### config.mk
export PLATFORM = asap7
export DESIGN_NAME = bm_dot_accumulator
export DESIGN_NICKNAME = d
export VERILOG_FILES = /design/src/rtl/bm_dot_accumulator.sv
export SDC_FILE = /design/constraint.sdc
export NUM_CORES = 1
export LEC_CHECK = 0
export ABC_AREA = 1
export ABC_CLOCK_PERIOD_IN_PS = 540
export BUFFER_PORTS_ARGS = -buffer_cell BUFx2_ASAP7_75t_R
export CAP_MARGIN = 20
export CORE_MARGIN = 2.5
export CORE_UTILIZATION = 25
export CORNER = TC
export CTS_CLUSTER_DIAMETER = 20
export CTS_CLUSTER_SIZE = 40
export DETAILED_ROUTE_END_ITERATION = 8
export GPL_TIMING_DRIVEN = 0
export SLEW_MARGIN = 20
export SYNTH_ARGS = -nofsm -noshare
export SYNTH_HDL_FRONTEND = slang
export SYNTH_SLANG_ARGS = --single-unit
### constraint.sdc
# times in ps, capacitances in fF
create_clock -name clk -period 540 [get_ports clk]
set_clock_uncertainty 15 [all_clocks]
set_input_delay 27 -clock clk [delete_from_list [all_inputs] [get_ports clk]]
set_output_delay 27 -clock clk [all_outputs]
set_load 0.5 [all_outputs]
### src/rtl/bm_dot_accumulator.sv
// Saturating dot-product accumulator behind the 4x4 Booth multiplier.
// Sums LEN signed products and offers the result on a valid/ready port.
module bm_dot_accumulator #(
  parameter int unsigned PROD_W = 8,
  parameter int unsigned ACC_W  = 16,
  parameter int unsigned LEN    = 4
) (
  input  logic                       clk,
  input  logic                       rst_n,
  input  logic                       clr,
  input  logic [PROD_W-1:0]          prod_in,
  input  logic                       prod_valid,
  output logic                       prod_ready,
  output logic [ACC_W-1:0]           acc_out,
  output logic                       acc_valid,
  input  logic                       acc_ready,
  output logic                       ovf,
  output logic [$clog2(LEN+1)-1:0]   cnt
);

  localparam int unsigned CNT_W = $clog2(LEN + 1);
  localparam int unsigned SUM_W = ACC_W + 1;

  typedef enum logic [1:0] {
    IDLE = 2'd0,
    ACC  = 2'd1,
    HOLD = 2'd2
  } state_t;

  state_t             state_q, state_d;
  logic [ACC_W-1:0]   acc_q, acc_d;
  logic               ovf_q, ovf_d;
  logic               valid_q, valid_d;
  logic [CNT_W-1:0]   cnt_q, cnt_d;

  logic signed [SUM_W-1:0] sum;
  logic [ACC_W-1:0]        sat_val;
  logic                    sat_hit;
  logic                    accept;

  // Ready depends on state only; forced low while reset is held.
  assign prod_ready = rst_n & (state_q != HOLD);
  assign accept     = prod_valid & prod_ready;

  // One guard bit catches overflow; clamp toward the sign of the true sum.
  always_comb begin
    sum     = SUM_W'($signed(acc_q)) + SUM_W'($signed(prod_in));
    sat_hit = sum[SUM_W-1] ^ sum[SUM_W-2];
    sat_val = sum[ACC_W-1:0];
    if (sat_hit) begin
      sat_val = sum[SUM_W-1] ? {1'b1, {(ACC_W-1){1'b0}}}
                             : {1'b0, {(ACC_W-1){1'b1}}};
    end
  end

  always_comb begin
    state_d = state_q;
    acc_d   = acc_q;
    ovf_d   = ovf_q;
    valid_d = valid_q;
    cnt_d   = cnt_q;
    if (clr) begin
      state_d = IDLE;
      acc_d   = '0;
      ovf_d   = 1'b0;
      valid_d = 1'b0;
      cnt_d   = '0;
    end else begin
      case (state_q)
        IDLE: begin
          if (accept) begin
            acc_d = ACC_W'($signed(prod_in));
            cnt_d = CNT_W'(1);
            ovf_d = 1'b0;
            if (LEN == 1) begin
              state_d = HOLD;
              valid_d = 1'b1;
            end else begin
              state_d = ACC;
            end
          end
        end
        ACC: begin
          if (accept) begin
            acc_d = sat_val;
            ovf_d = ovf_q | sat_hit;
            cnt_d = cnt_q + CNT_W'(1);
            if (cnt_d == CNT_W'(LEN)) begin
              state_d = HOLD;
              valid_d = 1'b1;
            end
          end
        end
        HOLD: begin
          if (acc_ready) begin
            state_d = IDLE;
            valid_d = 1'b0;
            cnt_d   = '0;
          end
        end
        default: begin
          state_d = IDLE;
          valid_d = 1'b0;
          cnt_d   = '0;
        end
      endcase
    end
  end

  always_ff @(posedge clk or negedge rst_n) begin
    if (!rst_n) begin
      state_q <= IDLE;
      acc_q   <= '0;
      ovf_q   <= 1'b0;
      valid_q <= 1'b0;
      cnt_q   <= '0;
    end else begin
      state_q <= state_d;
      acc_q   <= acc_d;
      ovf_q   <= ovf_d;
      valid_q <= valid_d;
      cnt_q   <= cnt_d;
    end
  end

  assign acc_out   = acc_q;
  assign acc_valid = valid_q;
  assign ovf       = ovf_q;
  assign cnt       = cnt_q;

endmodule

Yosys cells after proc, flatten, opt, wreduce, memory -nomap -nowiden
Index checks and enable logic that the tools add are counted.
{"block": "totals", "regBits": 23, "latch_bits": 0, "ramBits": 0, "rom_bits": 0, "input_bits": 13, "output_inout_bits": 22, "elab_cells": 52, "memories": 0}
{"block": "op_classes", "n_addsub": 2, "multipliers": 0, "div_mod_pow": 0, "n_lt_le_gt_ge": 0, "n_eq_ne": 9, "shifts": 0, "mux": 26, "bitwise_logic": 4, "reduce_logical": 6}
{"op": "$mux W16", "count": 5}
{"op": "$pmux W16 S2", "count": 1}
{"op": "$add A16 B8 Y17", "count": 1}
{"op": "$mux W3", "count": 4}
{"op": "$ne A3 B3 Y1 const B", "count": 4}
{"op": "$mux W2", "count": 5}
{"op": "$pmux W3 S3", "count": 1}
{"op": "$reduce_and A4 Y1", "count": 2}
{"op": "$mux W1", "count": 7}
{"op": "$pmux W2 S3", "count": 1}
{"op": "$reduce_and A3 Y1", "count": 2}
{"op": "$ne A2 B2 Y1 const B", "count": 2}
{"op": "$add A3 B1 Y3 const B", "count": 1}
{"op": "$eq A3 B3 Y1 const B", "count": 1}
{"op": "$pmux W1 S3", "count": 1}
{"op": "$reduce_bool A3 Y1", "count": 1}
{"op": "$and A1 B1 Y1", "count": 2}
{"op": "$eq A2 B1 Y1 const B", "count": 1}
{"op": "$eq A2 B2 Y1 const B", "count": 1}
{"op": "$logic_not A2 Y1", "count": 1}
{"op": "$pmux W1 S2", "count": 1}
{"op": "$or A1 B1 Y1", "count": 1}
{"op": "$xor A1 B1 Y1", "count": 1}

Logic depth before layout (Yosys ltp)
Gate-level depths: netlist (run 1).
{"block": "logic_depth", "word_depth": 6, "mapped_depth": 17, "ltp_nobuf": 17}

Worst setup path before layout (run 1)
No wires, ideal clock.
{"block": "synth_timing", "kind": "register to register", "startpoint": "register acc_q[3] (netlist: acc_out[3])", "endpoint": "register acc_q[4] (netlist: acc_out[4])", "setup_ps": 28.3, "arrival_time_ps": 472.2, "required_ps": 496.7, "slack_ps": 24.5, "stages_incl_launch_ff": 18, "path_buffers": 0, "synth_period_minus_slack_ps": 515.5, "cell_sequence": "DFFASRHQNx1 INVx3 NAND2x1 NAND2x2 NOR2x2 INVx1 NOR2x1 OAI21x1 OAI21x1 AO21x1 FAx1 AND2x2 INVx1 AND2x4 INVx2 AO21x1 AO21x1 AOI22x1"}
{"block": "synth_via", "elab_chain_cells": 6, "word_cells_on_any_way": 7, "classes_between": "add/sub: 1; mux: 5; bitwise: 1"}
{"item": "start, declared", "line_no": "31", "source": "logic [ACC_W-1:0] acc_q, acc_d;"}
{"item": "start signal, assigned", "line_no": "113", "source": "acc_q <= '0;"}
{"item": "start signal, assigned", "line_no": "119", "source": "acc_q <= acc_d;"}
{"item": "$add A16 B8 Y17 (*)", "line_no": "47", "source": "sum = SUM_W'($signed(acc_q)) + SUM_W'($signed(prod_in));"}
{"item": "$mux W16 or $xor A1 B1 Y1 (tied branches)", "line_no": "51, 48"}
{"item": "$mux W16 (*)", "line_no": "50", "source": "if (sat_hit) begin"}
{"item": "$mux W16 (*)", "line_no": "84", "source": "if (accept) begin"}
{"item": "$pmux W16 S2 (*)", "line_no": "69", "source": "case (state_q)"}
{"item": "$mux W16 (*)", "line_no": "62", "source": "if (clr) begin"}
Every way passes the cells marked *; elsewhere a longest branch is shown, timed or not. The select of a mux whose other input is x is not followed.
A chain may end at the register's enable or synchronous reset.

Worst setup path after layout (run 1)
{"block": "layout_timing", "startpoint": "register acc_q[3] (netlist: acc_out[3])", "endpoint": "register acc_q[8] (netlist: acc_out[8])"}
Same word-level chain as after synthesis.

==> out/qor.csv, run 1 <==
metric,value,unit
yosysMostFrequentCell,INVx1,
critical_path.max_fanout,8,
post_dp_cell_area,39.07,µm²
wl_per_cell,1.787,µm
area_delta_synth_final,21.14,%
placementRows,41,
endpoint_kind,flip-flop,
tritoncts,built,
synth_top_area_cell,DFFASRHQNx1,
element_type_at_the_critical_path_start,flip-flop,
ir_worst_vdd,1.711,mV
die_width,16.53,µm
final_routed_drc_violation_total,0,
final_min_period_over_clock_period,0.9667,
gp_congestion,0.5411,
worstPathCellList,"INVx3, NAND2x1, NAND2x2, NOR2x2, INVx1, NOR2x1, OAI21x1, OAI21x1, AO21x1, FAx1, BUFx3, NOR2x1, NAND2x1, OA211x2, BUFx6f, AOI22x1",
reg2reg_slack,18,ps
ys_warn_count,1,
io_pins,35,
worst_r2r_endpoint,acc_out[8],
grt_first_pass_wirelength,1231,µm
drt-vias-per-instance,6.039,
cts_buffer_depth,2,
port-buffer-count,34,
critPathLaunch,acc_out[3],
synth_top_area_frac,0.2623,
slew_headroom,0.6656,
timing.setup.critical_path_class,flip-flop to flip-flop,
worst_path_max_delay_cell,DFFASRHQNx1,
finalCoreUtilization,0.3178,
grt_start_max_net_pins,24,
via_count,2633,
track_usage,0.03403,
share_comb_of_total_power,0.690,
antenna_violating_nets_post_route,0,
timing.critical_path.arrival,545,ps
cell_internal_pwr,0.2014,mW
dieArea,273.3,µm²
power.net_switching,0.1892,mW
cap_viol_max_count,0,
cts.sinks,23,
fmax,1.916,GHz
firstDrtPassIters,2,
outcome,"finished, final reports clean",
fin_crit,522.0,ps
syn_area,33.24,µm²
dp.final_hpwl,618.6,µm
floorplan.core_area,126.7,µm²
synth_seq_cells,23,
cts.reportedPaths.clkPinSlew,29,ps
syn-instance-count,284,
start_util,0.2623,
final.hold.worst_slack,1.779,ps
cellLeakagePower,26.98,nW
drt-initial-drc-count,61,
swShare,0.4844,
timing.final.setup_violations,0,
grt-ovfl-total,0,
finalSetupTns,0,ps
worstPathRequired,563,ps
crit-reg2reg-launch,acc_out[3],
post_route_cells_drive_above_1_share,0.3333,
seq_area_frac_synth,0.2623,
tritoncts.num_buffers,3,
finalInstanceArea,40.27,µm²
seq_power_share,0.235,
layout_setup_ws,17.96,ps
cts.root.buffer_cell,BUFx4,
synthFlopType,DFFASRHQNx1,
worstMarginPinSlew,107.0,ps
postSynth.asyncResetShare,1.000,
p_per_area,9699,mW/mm²
drv_slew,0,
rsz0062_at_grt,false,
synth_top_cells_by_count,"INVx1, AO21x1, NOR2x1",
totalWireLength,779,µm
reg2reg_depth,16,
clock_latency,56,ps
count_of_inserted_antenna_diode_cells,0,
htreeDepth,1,
critical_path_max_stage_delay,78,ps
synth.top_cells.by_area,"DFFASRHQNx1, OAI21x1, AO21x1",
final_hold_viol_count,0,
avgSynthCellArea,0.1170,µm²
design.final.nets,370,
dp_worst_setup_slack,-26.92,ps
die_height,16.53,µm
clk_pwr_share,0.075,
hp-class,primary input to asynchronous set/reset pin,
via_count_of_the_first_global_routing_pass,2482,
ys_types,36,
## worst max-delay path, delay by kind of cell (launching register included)
kind,cells,cell delay [ps]
buffers and inverters,4,82
adder cells (fa/ha/maj),1,57
AO/OA/AOI/OAI,5,146
AND/OR/NAND/NOR,6,121
flip-flops,1,78
## sequential cells by signal, summed over array words and instances (netlist names)
| register | count |
|---|---|
| ovf | 1 |
| acc_out | 16 |
| state_q | 2 |
| acc_valid | 1 |
| cnt | 3 |
## cell type report
class	count	area (µm²)
fill	620	86.46
multi-input combinational	191	20.76
sequential	23	8.719
timing repair buffer	44	3.266
inverter	64	3.062
tap	82	2.391
tie	23	1.006
buffer	5	0.6707
clock buffer	3	0.3062
clock inverter	1	0.08748
## per-layer routing
layer  track usage  share of wire  up-vias  wire, µm
M5        0.004352          0.014        0        11
M7               0              0        -         0
M6               0              0        0         0
M2         0.07314           0.40     1492       313
M4         0.01636          0.085       21        66
M1               -              -     1022         -
M3         0.07043           0.50       98       387
## power groups by stage
stage / registers, mW / clock network (mW) / logic [mW]
floorplan: 0.0923 / 0 / 0.217
global placement: 0.0942 / 0 / 0.260
detailed placement: 0.0947 / 0 / 0.262
CTS: 0.0923 / 0.0307 / 0.270
global route: 0.0939 / 0.0319 / 0.285
finish: 0.0919 / 0.0293 / 0.269
## logic make-up after synthesis
kind of cell,share of synthesized area
AOI/OAI and AO/OA,0.3360
and+or+nand+nor,0.2118
buffers and inverters,0.1118
DFF,0.2623
xor gates and xnor gates,0.06447
adders and majority gates,0.01228
other,0.001316
## layout by cell type (no fill, tap or decap), drive strengths merged
cell type,synthesis,final
BUF,5,52
AOI22,7,7
INV,64,65
XOR2,6,6
AO32,1,1
AO21,29,29
AND3,4,4
OA21,12,12
AOI21,20,20
OR2,2,2
NAND2,21,21
NOR2,26,26
AND2,14,14
XNOR2,7,7
OA22,2,2
AO22,1,1
DFFASRHQN,23,23
OR3,4,4
OA211,8,8
NAND3,2,2
TIEHI,1,23
AND4,1,1
OAI21,22,22
FA,2,2
## metrics by stage
stage,std cells,power (mW)
floorplan,306,0.3090
global placement,422,0.3547
detailed placement,422,0.3570
CTS,435,0.3930
global route,436,0.4109
finish,436,0.3906
## repair_timing
item,in CTS,in global routing
hold endpoints to repair,27,0
hold buffers,6,0
pin swaps,1,1
setup endpoints to repair,9,1
resized for setup,0,1
setup buffers,3,1
## worst max path at each step
stage / to / slack (ps) / depth (start not counted)
floorplan: acc_out[4] / 24 / 17
global placement: acc_out[4] / -19 / 17
detailed placement: acc_out[4] / -27 / 16
CTS: acc_out[4] / 12 / 17
global route: acc_out[4] / 2 / 17
finish: acc_out[8] / 18 / 16
Note: power is estimated with default switching activity, not from simulation.
==> run 2, diff against run 1 <==
ABC_AREA = default   (was 1)
CORE_MARGIN = 1   (was 2.5)
CORE_UTILIZATION = 45   (was 25)
PLACE_DENSITY = 0.66   (was default)
==> run 2 against run 1 <==
Compared with the run above:
- sequential power is 39% lower
- setup slack worse by 15 ps
- clock-buffer cell count stayed put
- global-route usage is 4.6 points higher
- flip-flop and latch count stayed put
- final area is 2.9% higher
- synthesized cell count is 3.9% lower
- critical path type unchanged
- critical endpoint is now acc_out[11]
- largest power group unchanged
- highest routed layer unchanged
==> out/qor.csv, run 2 <==
metric,value,unit,change
outcome,"finished, final reports clean",,
synth_top_area_frac,0.2565,,-0.005738
synth_top_cells_by_count,"INVx1, DFFASRHQNx1, OA21x2",,
cts.root.buffer_cell,BUFx2,,
syn-instance-count,273,,-3.9%
track_usage,0.08050,,+0.04647
crit-reg2reg-launch,acc_out[1],,
synth_top_area_cell,DFFASRHQNx1,,
syn_area,33.99,µm²,+2.2%
layout.cells.most_common_list,"BUFx2, INVx1, DFFASRHQNx1, TIEHIx1, OA21x2",,
grt_first_pass_wirelength,1174,µm,-4.6%
post_route_cells_drive_above_1_share,0.4294,,+0.09605
share_comb_of_total_power,0.621,,-0.069
timing.setup.critical_path_class,flip-flop to flip-flop,,
dp_worst_setup_slack,-40.22,ps,-13.30 ps
largest_reg_flops,16,,unchanged
design.final.nets,370,,unchanged
antenna_violating_nets_post_route,0,,unchanged
fin_cells,416,,-4.6%
drt-vias-per-instance,6.791,,+12%
worstMarginPinSlew,105.6,ps,-1.383 ps
synth.top_cells.by_area,"DFFASRHQNx1, OA21x2, AND3x1",,
postSynth.asyncResetShare,1.000,,unchanged
dpl.cell_count,389,,-7.8%
final.hold.worst_slack,2.098,ps,+0.3197 ps
timing.final.setup_violations,0,,unchanged
totalWireLength,739,µm,-5.1%
synth_seq_cells,23,,unchanged
dieArea,114.3,µm²,-58%
fmax,1.861,GHz,-2.8%
timing.critical_path.arrival,577,ps,+32 ps
count_of_inserted_antenna_diode_cells,0,,unchanged
tritoncts.num_buffers,3,,unchanged
ys_warn_count,1,,unchanged
port-buffer-count,32,,-5.9%
seq_power_share,0.262,,+0.027
num-fill-cells,464,,-25%
drt-initial-drc-count,73,,+20%
yosysMostFrequentCell,INVx1,,
cts_buffer_depth,2,,unchanged
hp-class,primary input to asynchronous set/reset pin,,
ys_types,42,,+17%
slew_headroom,0.6700,,+0.004321
placementRows,31,,-24%
worstPathRequired,580,ps,+17 ps
floorplan.core_area,72.32,µm²,-43%
reg2reg_depth,15,,-1
layout_setup_ws,2.674,ps,-15.29 ps
via_count,2825,,+7.3%
avgSynthCellArea,0.1245,µm²,+6.4%
firstDrtPassIters,4,,+2
final_min_period_over_clock_period,0.9950,,+0.02831
htreeDepth,1,,unchanged
p_per_area,5160,mW/mm²,-47%
finalSetupTns,0,ps,unchanged
cellLeakagePower,28.48,nW,+5.5%
reg2reg_slack,3,ps,-15 ps
final_common_cell,BUFx2,,
cap_viol_max_count,0,,unchanged
cell_internal_pwr,0.1231,mW,-39%
element_type_at_the_critical_path_start,flip-flop,,
gp_congestion,0.5909,,+9.2%
die_height,10.69,µm,-35%
rsz0062_at_grt,true,,
grt_start_max_net_pins,24,,unchanged
final_routed_drc_violation_total,0,,unchanged
cts.sinks,23,,unchanged
clk_pwr_share,0.117,,+0.042
clock_latency,53,ps,-3 ps
worst_r2r_endpoint,acc_out[11],,
wl_per_cell,1.776,µm,-0.57%
start_util,0.4700,,+0.2077
grt-ovfl-total,0,,unchanged
area_delta_synth_final,21.88,%,
dp.final_hpwl,557.8,µm,-9.8%
power.net_switching,0.09055,mW,-52%
drv_slew,0,,unchanged
cts.reportedPaths.clkPinSlew,46,ps,+17 ps
final_hold_viol_count,0,,unchanged
ir_worst_vdd,1.250,mV,-27%
tritoncts,built,,
swShare,0.4237,,-0.06074
critical_path.max_fanout,5,,-3
endpoint_kind,flip-flop,,
die_width,10.69,µm,-35%
synthFlopType,DFFASRHQNx1,,
via_count_of_the_first_global_routing_pass,2605,,+5.0%
io_pins,35,,unchanged
fin_crit,537.3,ps,+15.29 ps
seq_area_frac_synth,0.2565,,-0.005738
-- run 2: changes by cell type in the layout (fill, tap and decap cells not counted), moves of 7 or more --
| cell | change |
|---|---|
| NOR2x1 | -18 |
| AND3x1 | +16 |
| BUFx2 | +14 |
| AO21x1 | -13 |
| BUFx3 | +9 |
| AO221x1 | +7 |
| OR3x1 | +8 |
| INVx1 | -15 |
| OAI21x1 | -15 |
| NAND2x1 | -8 |
| OA21x2 | +8 |
-- run 2: cells by family after synthesis --
kind of cell / after synthesis / share of synthesized area
AOI/OAI and AO/OA: 89 / 0.3179
xor gates and xnor gates: 16 / 0.07550
adders and majority gates: 6 / 0.02746
buffers and inverters: 54 / 0.09009
DFF: 23 / 0.2565
other: 1 / 0.001287
and+or+nand+nor: 84 / 0.2312
-- run 2: worst max path at each step --
stage,startpoint,to,slack (ps),depth (start not counted)
floorplan,acc_out[1],acc_out[11],2,15
global placement,acc_out[2],acc_out[11],-40,15
detailed placement,acc_out[1],acc_out[11],-40,15
global route,acc_out[1],acc_out[7],-14,15
finish,acc_out[1],acc_out[11],3,15
CTS,acc_out[1],acc_out[7],1,15
-- run 2: layout make-up --
cell class,instances,area (µm²),area share
buffer,15,1.371,0.03309
clock buffer,3,0.2187,0.005280
clock inverter,1,0.08748,0.002112
inverter,39,1.735,0.04189
multi-input combinational,195,22.29,0.5382
sequential,23,8.719,0.2105
tap,62,1.808,0.04365
tie,23,1.006,0.02429
timing repair buffer,55,4.184,0.1010
-- run 2: timing repair --
item	CTS	global route
hold buffers	11	0
setup endpoints to repair	9	9
hold endpoints to repair	32	0
setup buffers	10	1
pin swaps	1	9
cloned	0	1
resized for setup	2	3
-- run 2: routing by layer --
metal / vias to the layer above / wire length [µm] / global-route usage
M6: 0 / 0 / 0
M2: 1543 / 291 / 0.1872
M4: 26 / 67 / 0.01839
M7: - / 0 / 0
M1: 1098 / - / -
M5: 0 / 21 / 0.02101
M3: 158 / 359 / 0.1636
-- run 2: worst max-delay path, stage by stage (launching register included) --
cell,delay [ps]
DFFASRHQNx1,77
OA211x2,46
OR4x1,40
AO221x2,45
AOI221x1,27
OA21x2,29
OA21x2,24
FAx1,39
BUFx3,26
NOR2x1,11
AO21x2,30
AOI21x1,30
BUFx3,33
AND2x4,21
OAI21x1,9
OA211x2,35
-- run 2: through the flow --
stage / area, µm² / utilization / power (mW)
2_1_floorplan: 34.96 / - / 0.1604
3_3_place_gp: 39.10 / 0.5407 / 0.1814
3_5_place_dp: 39.10 / 0.5407 / 0.1819
4_1_cts: 41.13 / 0.5688 / 0.2127
5_1_grt: 41.42 / 0.5728 / 0.2227
6_report: 41.42 / 0.5728 / 0.2137
-- run 2: power groups by stage --
| stage | clock network [mW] | registers, mW | logic (mW) |
|---|---|---|---|
| floorplan | 0 | 0.0567 | 0.104 |
| global placement | 0 | 0.0578 | 0.124 |
| detailed placement | 0 | 0.0579 | 0.124 |
| CTS | 0.0256 | 0.0561 | 0.131 |
| global route | 0.0274 | 0.0569 | 0.139 |
| finish | 0.0250 | 0.0561 | 0.133 |
==> run 3, diff against run 2 <==
ABC_CLOCK_PERIOD_IN_PS = 685   (was 540)
clock period = 685 ps   (was 540 ps; I/O delays follow)
==> run 3 against run 2 <==
Compared with the run above:
- via count is 2.7% lower
- final area fell by 4.4%
- first-iteration DRC count decreased by 6.8%
- power fell by 24%
- largest power group unchanged
- core utilization down 2.5 points
- sequential share of layout area increased by 0.96 points
- critical endpoint unchanged
==> out/qor.csv, run 3 (synthesized netlist as in run 2, its figures left out) <==
metric,value,unit,change
cellLeakagePower,26.21,nW,-7.9%
p_per_area,4101,mW/mm²,-21%
fmax,1.688,GHz,-9.3%
design.final.nets,350,,-5.4%
timing.critical_path.arrival,631,ps,+54 ps
post_route_cells_drive_above_1_share,0.3922,,-0.03716
final_common_cell,BUFx2,,
grt_first_pass_wirelength,1154,µm,-1.7%
start_util,0.4700,,unchanged
via_count_of_the_first_global_routing_pass,2523,,-3.1%
gp_congestion,0.5624,,-4.8%
worst_path_dominant_cell_family,compound AO/OA/AOI/OAI gates,,
dp.final_hpwl,556.8,µm,-0.18%
layout_setup_ws,92.46,ps,+89.78 ps
die_height,10.69,µm,unchanged
drt-vias-per-instance,6.939,,+2.2%
worstMarginPinSlew,104.5,ps,-1.156 ps
critical_path.max_fanout,10,,+5
totalWireLength,724,µm,-2.0%
timing.setup.critical_path_class,flip-flop to flip-flop,,
total_m4_wirelength_after_detailed_routing,61,µm,-9.0%
dp_worst_setup_slack,100.2,ps,+140.4 ps
tritoncts,built,,
timing.final.setup_violations,0,,unchanged
rsz0062_at_grt,false,,
wirelength_m2,289,µm,-0.69%
floorplan.core_area,72.32,µm²,unchanged
drt-initial-drc-count,68,,-6.8%
area_delta_synth_final,16.56,%,
cts.root.buffer_cell,BUFx2,,
num-fill-cells,408,,-12%
clock_latency,53,ps,about the same
cts.sinks,23,,unchanged
wl_per_cell,1.828,µm,+2.9%
cts.reportedPaths.clkPinSlew,49,ps,+3 ps
cts_buffer_depth,2,,unchanged
final_hold_viol_count,0,,unchanged
fin_crit,592.5,ps,+55.22 ps
outcome,"finished, final reports clean",,
antenna_violating_nets_post_route,0,,unchanged
tritoncts.num_buffers,3,,unchanged
final_routed_drc_violation_total,0,,unchanged
grt_start_max_net_pins,24,,unchanged
endpoint_kind,flip-flop,,
ir_worst_vdd,1.046,mV,-16%
worst_path_max_delay_cell,DFFASRHQNx1,,
finalSetupTns,0,ps,unchanged
slew_headroom,0.6736,,+0.003612
critical_path_buf_inv_count,2,,unchanged
grt-ovfl-total,0,,unchanged
firstDrtPassIters,4,,unchanged
final_min_period_over_clock_period,0.8650,,-0.1300
worstPathCellList,"OA211x2, OR4x1, AO221x1, AOI221x1, OA21x2, OA21x2, FAx1, BUFx2, NOR2x1, AO21x2, AOI21x1, BUFx4f, AND2x2, OAI21x1, OA211x2",,
hp-class,primary input to flip-flop,,
placementRows,31,,unchanged
port-buffer-count,32,,unchanged
layout.cells.most_common_list,"BUFx2, INVx1, DFFASRHQNx1, TIEHIx1, OA21x2",,
track_usage,0.07909,,-0.001406
worstPathRequired,724,ps,+144 ps
io_pins,35,,unchanged
die_width,10.69,µm,unchanged
highest-signal-layer,M5,,
htreeDepth,1,,unchanged
m3_wirelength,350,µm,-2.5%
cap_viol_max_count,0,,unchanged
via_count,2748,,-2.7%
drv_slew,0,,unchanged
critical_path_max_stage_delay,88,ps,+11 ps
count_of_inserted_antenna_diode_cells,0,,unchanged
cts_setup_buffers,0,,-10
dieArea,114.3,µm²,unchanged
largest_reg_flops,16,,unchanged
element_type_at_the_critical_path_start,flip-flop,,
run 3: cell type report:
type / instances / area, µm² / area share
clock inverters: 1 / 0.08748 / 0.002208
well taps: 62 / 1.808 / 0.04564
tie cells: 23 / 1.006 / 0.02540
flip-flops and latches: 23 / 8.719 / 0.2201
multi-input cells: 195 / 22.16 / 0.5594
inverters: 39 / 1.735 / 0.04380
clock buffers: 3 / 0.2187 / 0.005521
plain buffers: 15 / 1.327 / 0.03349
repair buffers: 35 / 2.552 / 0.06441
run 3: worst reg2reg max path: stages (launching register included):
cell         delay (ps)
DFFASRHQNx1          88
OA211x2              43
OR4x1                45
AO221x1              46
AOI221x1             39
OA21x2               33
OA21x2               23
FAx1                 35
BUFx2                37
NOR2x1               17
AO21x2               36
AOI21x1              29
BUFx4f               34
AND2x2               27
OAI21x1              10
OA211x2              37
run 3: repair_timing:
action | 4_1_cts | 5_1_grt
gates resized for setup | 0 | 0
hold buffers | 3 | 0
hold endpoints to repair | 25 | 0
run 3: worst paths after layout:
kind,startpoint,slack (ps),cells past startpoint,end
setup / recovery,acc_out[2],92,15,acc_out[11]
hold / removal,prod_in[3],2,3,acc_out[3]
setup reg to reg,acc_out[2],92,15,acc_out[11]
hold reg to reg,acc_valid,43,1,acc_valid
max in group asynchronous,rst_n,614,3,acc_out[12]
min in group asynchronous,rst_n,10,3,acc_out[3]
run 3: through the flow:
| stage | utilization | instances | total power [mW] | hold slack (ps) | cell area (µm²) |
|---|---|---|---|---|---|
| 2_1_floorplan | - | 295 | 0.1261 | -1.913 | 34.95 |
| 3_3_place_gp | 0.5405 | 389 | 0.1426 | 42.26 | 39.09 |
| 3_5_place_dp | 0.5405 | 389 | 0.1434 | 42.34 | 39.09 |
| 4_1_cts | 0.5478 | 396 | 0.1628 | 1.704 | 39.61 |
| 5_1_grt | 0.5478 | 396 | 0.1689 | 1.025 | 39.61 |
| 6_report | 0.5478 | 396 | 0.1625 | 1.572 | 39.61 |
run 3: layer usage:
metal | vias up | track usage
M1 | 1059 | -
M2 | 1516 | 0.1894
M3 | 149 | 0.1573
M4 | 24 | 0.01731
M5 | 0 | 0.01988
M6 | 0 | 0
M7 | - | 0
run 3: power breakdown:
group	switching [mW]	internal, mW	total [mW]
logic	0.0491	0.0491	0.0983
clock network	0.0144	0.00533	0.0197
registers	0.00664	0.0378	0.0444
total	0.0702	0.0923	0.162
